==> src/rtl/prog_counter.sv <==
// rtl/prog_counter.sv - runtime-programmable up/down counter with free-running and one-shot modes
//
// Optional feature macro: PRESCALER_EN (adds a 0..PRESCALE-1 advance prescaler).
//
// Ports:
//   clkIN        system clock, rising-edge active
//   nResetIN     asynchronous active-low reset
//   startIN      pulse: latch topIN/dirIN/modeIN, load start value, enter RUN
//   stopIN       pulse: return to IDLE with counter 0 (wins over startIN)
//   enIN         count enable, sampled in RUN
//   dirIN        0 = count up 0..top, 1 = count down top..0
//   modeIN       0 = free-running, 1 = one-shot
//   topIN        inclusive terminal value
//   counterOUT   registered count
//   overflowOUT  registered one-cycle pulse on the terminal advance
//   busyOUT      high in RUN
//   doneOUT      high in DONE
module prog_counter #(
  parameter int WIDTH    = 8,
  parameter int PRESCALE = 4
) (
  input  logic             clkIN,
  input  logic             nResetIN,
  input  logic             startIN,
  input  logic             stopIN,
  input  logic             enIN,
  input  logic             dirIN,
  input  logic             modeIN,
  input  logic [WIDTH-1:0] topIN,
  output logic [WIDTH-1:0] counterOUT,
  output logic             overflowOUT,
  output logic             busyOUT,
  output logic             doneOUT
);

  if (WIDTH < 2 || WIDTH > 32 || PRESCALE < 2 || PRESCALE > 256) begin : g_bad_param
    $error("prog_counter: WIDTH or PRESCALE out of range");
  end

  typedef enum logic [1:0] {
    S_IDLE = 2'd0,
    S_RUN  = 2'd1,
    S_DONE = 2'd2
  } state_t;

  localparam logic [WIDTH-1:0] ONE = WIDTH'(1);

  state_t           r_state, w_state_nxt;
  logic [WIDTH-1:0] r_cnt, w_cnt_nxt;
  logic [WIDTH-1:0] r_top, w_top_nxt;
  logic             r_dir, w_dir_nxt;
  logic             r_mode, w_mode_nxt;
  logic             r_ovf, w_ovf_nxt;
  logic [WIDTH-1:0] w_term;
  logic             w_tick;

`ifdef PRESCALER_EN
  localparam int PW = $clog2(PRESCALE);
  localparam logic [PW-1:0] PRE_LAST = PW'(PRESCALE - 1);
  localparam logic [PW-1:0] PRE_ONE  = PW'(1);

  logic [PW-1:0] r_pre, w_pre_nxt;

  // The main counter only sees the enabled cycle that completes a prescale period.
  assign w_tick = (r_pre == PRE_LAST);
`else
  assign w_tick = 1'b1;
`endif

  // Terminal is the far end of the count range in the latched direction.
  assign w_term = r_dir ? '0 : r_top;

  always_comb begin
    w_state_nxt = r_state;
    w_cnt_nxt   = r_cnt;
    w_top_nxt   = r_top;
    w_dir_nxt   = r_dir;
    w_mode_nxt  = r_mode;
    w_ovf_nxt   = 1'b0;
`ifdef PRESCALER_EN
    w_pre_nxt   = r_pre;
`endif
    if (stopIN) begin
      w_state_nxt = S_IDLE;
      w_cnt_nxt   = '0;
`ifdef PRESCALER_EN
      w_pre_nxt   = '0;
`endif
    end else if (startIN) begin
      w_state_nxt = S_RUN;
      w_top_nxt   = topIN;
      w_dir_nxt   = dirIN;
      w_mode_nxt  = modeIN;
      w_cnt_nxt   = dirIN ? topIN : '0;
`ifdef PRESCALER_EN
      w_pre_nxt   = '0;
`endif
    end else begin
      case (r_state)
        S_IDLE: begin
          w_cnt_nxt = '0;
        end
        S_RUN: begin
          if (enIN) begin
`ifdef PRESCALER_EN
            w_pre_nxt = w_tick ? '0 : (r_pre + PRE_ONE);
`endif
            if (w_tick) begin
              if (r_cnt != w_term) begin
                w_cnt_nxt = r_dir ? (r_cnt - ONE) : (r_cnt + ONE);
              end else if (!r_mode) begin
                // Wrap: pick up a reprogrammed terminal. A down-count reloads
                // from the new value so the count never exceeds the latched top.
                w_top_nxt = topIN;
                w_cnt_nxt = r_dir ? topIN : '0;
                w_ovf_nxt = 1'b1;
              end else begin
                w_ovf_nxt   = 1'b1;
                w_state_nxt = S_DONE;
              end
            end
          end
        end
        S_DONE: begin
          w_cnt_nxt = r_cnt;
        end
        default: begin
          w_state_nxt = S_IDLE;
          w_cnt_nxt   = '0;
        end
      endcase
    end
  end

  always_ff @(posedge clkIN or negedge nResetIN) begin
    if (!nResetIN) begin
      r_state <= S_IDLE;
      r_cnt   <= '0;
      r_top   <= '0;
      r_dir   <= 1'b0;
      r_mode  <= 1'b0;
      r_ovf   <= 1'b0;
    end else begin
      r_state <= w_state_nxt;
      r_cnt   <= w_cnt_nxt;
      r_top   <= w_top_nxt;
      r_dir   <= w_dir_nxt;
      r_mode  <= w_mode_nxt;
      r_ovf   <= w_ovf_nxt;
    end
  end

`ifdef PRESCALER_EN
  always_ff @(posedge clkIN or negedge nResetIN) begin
    if (!nResetIN) begin
      r_pre <= '0;
    end else begin
      r_pre <= w_pre_nxt;
    end
  end
`endif

  assign counterOUT  = r_cnt;
  assign overflowOUT = r_ovf;
  assign busyOUT     = (r_state == S_RUN);
  assign doneOUT     = (r_state == S_DONE);

endmodule

==> config.mk <==
export PLATFORM = asap7
export DESIGN_NAME = prog_counter
export DESIGN_NICKNAME = d
export VERILOG_FILES = /design/src/rtl/prog_counter.sv
export SDC_FILE = /design/constraint.sdc
export NUM_CORES = 1
export LEC_CHECK = 0
export ABC_CLOCK_PERIOD_IN_PS = 340
export BUFFER_PORTS_ARGS = -buffer_cell BUFx2_ASAP7_75t_R
export CAP_MARGIN = 40
export CORE_AREA = 1.2 1.2 8.7 8.9
export CORNER = TC
export DETAILED_ROUTE_END_ITERATION = 7
export DIE_AREA = 0 0 9.9 10.1
export MAX_ROUTING_LAYER = M5
export PLACE_DENSITY_LB_ADDON = 0.15
export SLEW_MARGIN = 40
export SYNTH_ARGS = -nofsm -noshare
export SYNTH_HDL_FRONTEND = slang
export SYNTH_SLANG_ARGS = --single-unit
==> constraint.sdc <==
# times in ps, capacitances in fF
create_clock -name clkIN -period 340 [get_ports clkIN]
set_input_delay 0 -clock clkIN [delete_from_list [all_inputs] [get_ports clkIN]]
set_output_delay 0 -clock clkIN [all_outputs]
set_load 1 [all_outputs]
==> out/metrics.csv, run 1 <==
stage,metric,value,unit
status,status,"complete, but fails checks",
status,violations,setup timing,
clocking,cts_made_buffers,3,
synthesis,synth_largest_area_cell,DFFASRHQNx1,
clocking,htreeDepth,1,
cells_and_area,drive_gt1_frac,0.491,
timing,rsz0062_at_grt,true,
global_routing,grt_max_degree,22,
clocking,clkTransAtPathRegs,38,ps
route,ant_nets,0,
synthesis,yosys.area_share.adder,0.00831,
global_routing,grt_pass1_vias,1914,
cells_and_area,syn_to_final_growth,36.6,%
synthesis,yosys.area_share.simple,0.214,
clocking,clock_latency,49,ps
floorplan,core,54.3,um2
clocking,clock_sinks,21,
route,drtIter0Drc,73,
timing,slew_headroom,0.696,
synthesis,synth.avg_cell_area,0.131,um2
timing,max_freq,2910,MHz
synthesis,synth_ff_type,DFFASRHQNx1,
power_and_ir_drop,power,230,uW
synthesis,ys_ff_latch,21,
floorplan,dieArea,100,um2
cells_and_area,insertedDiodeCount,0,
timing,finalHoldViolations,0,
floorplan,die_w,9.90,um
timing,fin_crit,344,ps
worst_setup_path,cp.arrival,375,ps
synthesis,synth_cell_types,35,
cells_and_area,num-nets-final,306,
route,firstDrtPassIters,4,
synthesis,seq_area_frac_synth,0.324,
global_routing,grt_pass1_wl,898,um
timing,setup_viol,4,
worst_setup_path,criticalPathCategory,register to register,
timing,worst_slack,-4.00,ps
worst_setup_path,crit_fanout,12,
clocking,ctsRootBufferMaster,BUFx2,
worst_setup_path,crit_end,counterOUT[1]$_DFFE_PN0P_,
route,remaining_drc_errors,0,
min_path,hp-start,dirIN,
worst_setup_path,critPathLaunchType,register,
synthesis,synth_xor_area_frac,0.0861,
synthesis,synth_comb_area_leader,compound AO/OA/AOI/OAI gates,
min_path,hold_class,primary input to register,
route,num_vias,2104,
clocking,cts_buffer_depth,2,
timing,max_slew.worst_pin.slew,97.1,ps
worst_setup_path,critPathRequiredTime,371,ps
place,io_buffer_count,25,
synthesis,syn_inst,187,
worst_setup_path,cp-end-kind,register,
timing,clock_skew,4.29,ps
floorplan,rows,27,
worst_setup_path,cp-startpoint,r_dir$_DFFE_PN0P_,
worst_setup_path,r2r-start,r_dir$_DFFE_PN0P_,
worst_setup_path,worstRegToRegCells,9,
power_and_ir_drop,powerDensity,6850,mW/mm2
floorplan,die-height,10.1,um
place,hpwl,429,um
route,wl_per_cell,1.66,um
floorplan,start_util,0.452,
timing,report.final.slew_viol_count,0,
power_and_ir_drop,leakage,26.8,nW
timing,hold_slack,1.86,ps
power_and_ir_drop,irDropWorstVdd,2.01,mV
floorplan,num_io_pins,26,
route,vias_per_cell,6.13,
global_routing,grtUsageTotal,0.0914,
place,pre_cts_slack,-4.32,ps
synthesis,yosys-top-cells-area,"DFFASRHQNx1 32%, AO21x1 7.5%, OA21x2 5.8%, XNOR2x2 5.2%, NOR2x1 5.0%",
route,wl,568,um
worst_setup_path,r2r_slack,-4,ps
job,maxCapViolCount,0,
synthesis,synth_top_area_share,0.324,
synthesis,ys_warn_count,1,
clocking,cts_tree,built,
synthesis,async_flop_share,1.00,
global_routing,grt_overflow_total,0,
place,place_congestion,0.605,
timing,period_share,1.01,
synthesis,synth_compound_area_frac,0.281,
worst_setup_path,r2r-end,counterOUT[1]$_DFFE_PN0P_,
synthesis,syn_area,24.6,um2
==> synthesized netlist by cell type, types with 2 or more instances <==
cell	n
OA21x2	14
NAND2x1	8
OAI21x1	2
DFFASRHQNx1	21
BUFx2	2
NOR2x1	14
INVx1	21
XNOR2x2	8
AO221x1	2
INVx2	2
BUFx6f	5
OR3x1	7
AND4x1	4
OAI22x1	2
XOR2x1	2
OR2x2	4
AOI22x1	3
AO221x2	3
BUFx3	2
OA211x2	2
AO22x1	2
AO32x1	5
OR4x1	3
XOR2x2	3
AND3x1	7
AOI221x1	2
AND2x2	9
AO21x1	21
==> cell usage in the layout (no fill, tap or decap), types with 4 or more instances in the layout <==
cell	Yosys	final
AO21x1	21	21
AO32x1	5	5
NOR2x1	14	14
AND4x1	4	4
BUFx6f	5	5
OA21x2	14	14
AND3x1	7	7
TIEHIx1	1	21
DFFASRHQNx1	21	21
NAND2x1	8	8
INVx1	21	19
BUFx2	2	61
OR2x2	4	4
AND2x2	9	9
OR3x1	7	7
XNOR2x2	8	8
BUFx3	2	25
==> timing repair <==
action                                 in CTS  in global routing
hold buffers                               31                  1
setup buffers                               1                  1
setup endpoints to repair                   8                 18
endpoints found under the hold margin      41                  1
pin swaps                                   8                  3
resized for setup                           0                  1
==> where the power goes <==
part / total [mW] / internal, mW / switching, mW
Clock: 0.0357 / 0.0120 / 0.0237
Combinational: 0.125 / 0.0698 / 0.0554
Sequential: 0.0687 / 0.0609 / 0.00774
Total: 0.230 / 0.143 / 0.0868
==> per-layer routing <==
layer,up-vias,global-route usage,wire [um]
M3,129,0.148,282
M5,0,0.0141,15
M2,1126,0.160,218
M1,835,-,-
M6,0,-,0
M4,14,0.0161,51
M7,-,-,0
==> through the flow <==
| step | util | instance area (um2) | instances | setup TNS (ps) |
|---|---|---|---|---|
| finish | 0.617 | 33.5 | 343 | -8.54 |
| global route | 0.617 | 33.5 | 343 | -100 |
| CTS | 0.611 | 33.2 | 341 | -41.8 |
| detailed placement | 0.563 | 30.6 | 305 | -13.4 |
| global placement | 0.563 | 30.6 | 305 | -7.01 |
| floorplan | - | 25.5 | 207 | -13.3 |
==> flip-flops by register name, indices dropped and copies added (netlist names) <==
name	cells
overflowOUT	1
r_dir	1
r_state	2
counterOUT	8
r_mode	1
r_top	8
==> final cells by class <==
| type | instances | area, um2 |
|---|---|---|
| flip-flops and latches | 21 | 7.96 |
| clock buffers | 4 | 0.292 |
| tie cells | 21 | 0.919 |
| inverters | 23 | 1.08 |
| fillers | 316 | 20.8 |
| repair buffers | 87 | 7.07 |
| well taps | 54 | 1.57 |
| multi-input cells | 133 | 14.6 |
==> critical path, stage by stage, from the launching register on <==
cell and delay (ps):
DFFASRHQNx1 71, BUFx6f 28, BUFx6f 23, XOR2x2 39
OAI22x1 13, OR5x2 57, BUFx3 28, OR3x1 29
AO21x1 22, AOI22x1 14
==> how the worst min path moves through the flow <==
stage / end / slack [ps] / cells past startpoint
3_3_place_gp: r_state[0]$_DFFE_PN0P_ / 19 / 1
4_1_cts: r_dir$_DFFE_PN0P_ / 0.02 / 4
2_1_floorplan: counterOUT[0]$_DFFE_PN0P_ / -21 / 0
5_1_grt: r_dir$_DFFE_PN0P_ / 2 / 4
6_report: r_dir$_DFFE_PN0P_ / 2 / 4
3_5_place_dp: r_state[0]$_DFFE_PN0P_ / 19 / 1
==> cell families after synthesis <==
family                   Yosys count
other                              1
AND/OR/NAND/NOR                   58
flip-flops                        21
buffers and inverters             32
AO/OA/AOI/OAI                     61
adder cells (fa/ha/maj)            1
XOR/XNOR                          13
Power figures use the tool's default switching activity.
==> run 2: changes to the inputs <==
--- a/config.mk
+++ b/config.mk
@@ -13,7 +13,8 @@
 export DETAILED_ROUTE_END_ITERATION = 7
 export DIE_AREA = 0 0 9.9 10.1
 export MAX_ROUTING_LAYER = M5
-export PLACE_DENSITY_LB_ADDON = 0.15
+export PLACE_DENSITY = 0.68
+export RECOVER_POWER = 100
 export SLEW_MARGIN = 40
 export SYNTH_ARGS = -nofsm -noshare
 export SYNTH_HDL_FRONTEND = slang
==> out/metrics.csv, run 2 (synthesized netlist as in run 1, its figures left out) <==
stage,metric,value,unit,change
clocking,cts_made_buffers,3,,unchanged
job,maxCapViolCount,0,,unchanged
timing,max_slew.worst_pin.slew,97.9,ps,was 97.1 ps
place,postPlaceCellArea,30.6,um2,about the same
worst_setup_path,cp-end-kind,register,,unchanged
min_path,hp-start,topIN[7],,was dirIN
timing,period_share,1.02,,was 1.01
route,wl,610,um,was 568 um
cells_and_area,insertedDiodeCount,0,,unchanged
worst_setup_path,crit_fanout,5,,was 12
route,drtIter0Drc,25,,was 73
timing,worst_slack,-6.86,ps,was -4.00 ps
timing,max_freq,2880,MHz,was 2910 MHz
timing,slew_headroom,0.694,,was 0.696
floorplan,start_util,0.452,,unchanged
floorplan,core,54.3,um2,unchanged
route,firstDrtPassIters,3,,was 4
timing,setup_viol,8,,was 4
cells_and_area,drive_gt1_frac,0.500,,was 0.491
timing,fin_crit,347,ps,was 344 ps
worst_setup_path,r2r-end,r_state[1]$_DFFE_PN0P_,,was counterOUT[1]$_DFFE_PN0P_
timing,finalHoldViolations,0,,unchanged
worst_setup_path,criticalPathCategory,register to register,,unchanged
worst_setup_path,critPathRequiredTime,374,ps,was 371 ps
timing,hold_slack,1.32,ps,was 1.86 ps
power_and_ir_drop,leakage,27.9,nW,was 26.8 nW
floorplan,dieArea,100,um2,unchanged
worst_setup_path,r2r-start,r_dir$_DFFE_PN0P_,,unchanged
worst_setup_path,cp.arrival,381,ps,was 375 ps
cells_and_area,design_area,34.4,um2,was 33.5 um2
worst_setup_path,r2r_slack,-7,ps,was -4 ps
floorplan,die-height,10.1,um,unchanged
power_and_ir_drop,irDropWorstVdd,1.83,mV,was 2.01 mV
place,place_congestion,0.583,,was 0.605
timing,clock_skew,5.87,ps,was 4.29 ps
status,violations,setup timing,,unchanged
route,num_vias,2162,,"was 2,104"
route,remaining_drc_errors,0,,unchanged
clocking,clkTransAtPathRegs,42,ps,was 38 ps
clocking,htreeDepth,1,,unchanged
timing,rsz0062_at_grt,true,,unchanged
place,hpwl,444,um,was 429 um
worst_setup_path,worstRegToRegCells,9,,unchanged
clocking,cts_buffer_depth,2,,unchanged
min_path,hold_class,primary input to register,,unchanged
timing,fin_setup_tns,-22.9,ps,was -8.54 ps
clocking,clock_latency,50,ps,was 49 ps
timing,report.final.slew_viol_count,0,,unchanged
global_routing,grtUsageTotal,0.101,,was 0.0914
cells_and_area,final_common_cell,BUFx2,,unchanged
route,vias_per_cell,6.14,,was 6.13
status,status,"complete, but fails checks",,unchanged
cells_and_area,syn_to_final_growth,39.9,%,was 36.6%
route,ant_nets,0,,unchanged
power_and_ir_drop,powerDensity,7190,mW/mm2,was 6850 mW/mm2
worst_setup_path,critPathLaunchType,register,,unchanged
clocking,cts_tree,built,,unchanged
global_routing,grt_max_degree,22,,unchanged
global_routing,grt_pass1_vias,2149,,"was 1,914"
route,wl_per_cell,1.73,um,was 1.66 um
min_path,whs_endpoint,r_top[7]$_DFFE_PN0P_,,was r_dir$_DFFE_PN0P_
cells_and_area,final_util,0.632,,was 0.617
place,io_buffer_count,25,,unchanged
floorplan,num_io_pins,26,,unchanged
cells_and_area,num-nets-final,315,,was 306
place,pre_cts_slack,-6.75,ps,was -4.32 ps
min_path,hold_depth,4,,unchanged
global_routing,grt_overflow_total,0,,unchanged
cells_and_area,final_cell_mix,"65 x BUFx2, 26 x BUFx3, 21 x AO21x1, 21 x DFFASRHQNx1, 21 x TIEHIx1",,"was 61 x BUFx2, 25 x BUFx3, 21 x AO21x1, 21 x DFFASRHQNx1, 21 x TIEHIx1"
floorplan,rows,27,,unchanged
clocking,ctsRootBufferMaster,BUFx2,,unchanged
global_routing,grt_pass1_wl,996,um,was 898 um
clocking,clock_sinks,21,,unchanged
floorplan,die_w,9.90,um,unchanged
## run 2: cell count changes in the layout (fill, tap and decap cells not counted)
cell    delta
AND5x1     +1
BUFx6f     +2
OR5x1      +1
BUFx2      +4
BUFx3      +1
AND5x2     -1
BUFx10     +1
## run 2: metal layers
layer	global-route usage	wire length (um)	vias to the layer above
M3	0.173	317	127
M1	-	-	856
M4	0.0117	61	19
M5	0.0171	16	0
M2	0.169	214	1160
M6	-	0	0
M7	-	0	-
## run 2: final cells by class
type | count | area (um2)
Fill cell | 297 | 20.0
Multi-Input combinational cell | 134 | 14.6
Sequential cell | 21 | 7.96
Timing Repair Buffer | 95 | 7.81
Tap cell | 54 | 1.57
Inverter | 23 | 1.08
Tie cell | 21 | 0.919
Clock buffer | 4 | 0.423
## run 2: how the worst max path moves through the flow
stage,from,endpoint,depth (start not counted)
floorplan,counterOUT[2]$_DFFE_PN0P_,counterOUT[0]$_DFFE_PN0P_,8
global placement,r_dir$_DFFE_PN0P_,counterOUT[3]$_DFFE_PN0P_,8
detailed placement,r_dir$_DFFE_PN0P_,counterOUT[3]$_DFFE_PN0P_,8
CTS,r_dir$_DFFE_PN0P_,counterOUT[6]$_DFFE_PN0P_,10
global route,r_dir$_DFFE_PN0P_,counterOUT[6]$_DFFE_PN0P_,10
finish,r_dir$_DFFE_PN0P_,r_state[1]$_DFFE_PN0P_,9
## run 2: timing repair
item	in CTS	in global routing
pin swaps	9	6
setup endpoints to repair	10	11
hold endpoints to repair	41	1
resized for setup	0	1
hold buffers	34	1
gates cloned	1	0
setup buffers	3	5
## run 2: per-stage QoR
step	total power, mW	std cells
finish	0.247	352
detailed placement	0.187	304
floorplan	0.157	207
global route	0.256	352
global placement	0.186	304
CTS	0.244	346
## run 2: critical path, cell delays in order, from the launching register on
cell and delay (ps):
DFFASRHQNx1 72, BUFx6f 27, BUFx6f 19, XOR2x2 37
OAI22x1 15, OR5x2 65, BUFx3 27, OR3x1 34
NOR2x1 12, OA21x2 21
## run 2: where the power goes
| group | switching [mW] | leakage, nW | internal, mW |
|---|---|---|---|
| clock | 0.0248 | 0.512 | 0.0215 |
| sequential | 0.00817 | 3.36 | 0.0609 |
| combinational | 0.0581 | 24.0 | 0.0734 |
| total | 0.0911 | 27.9 | 0.156 |
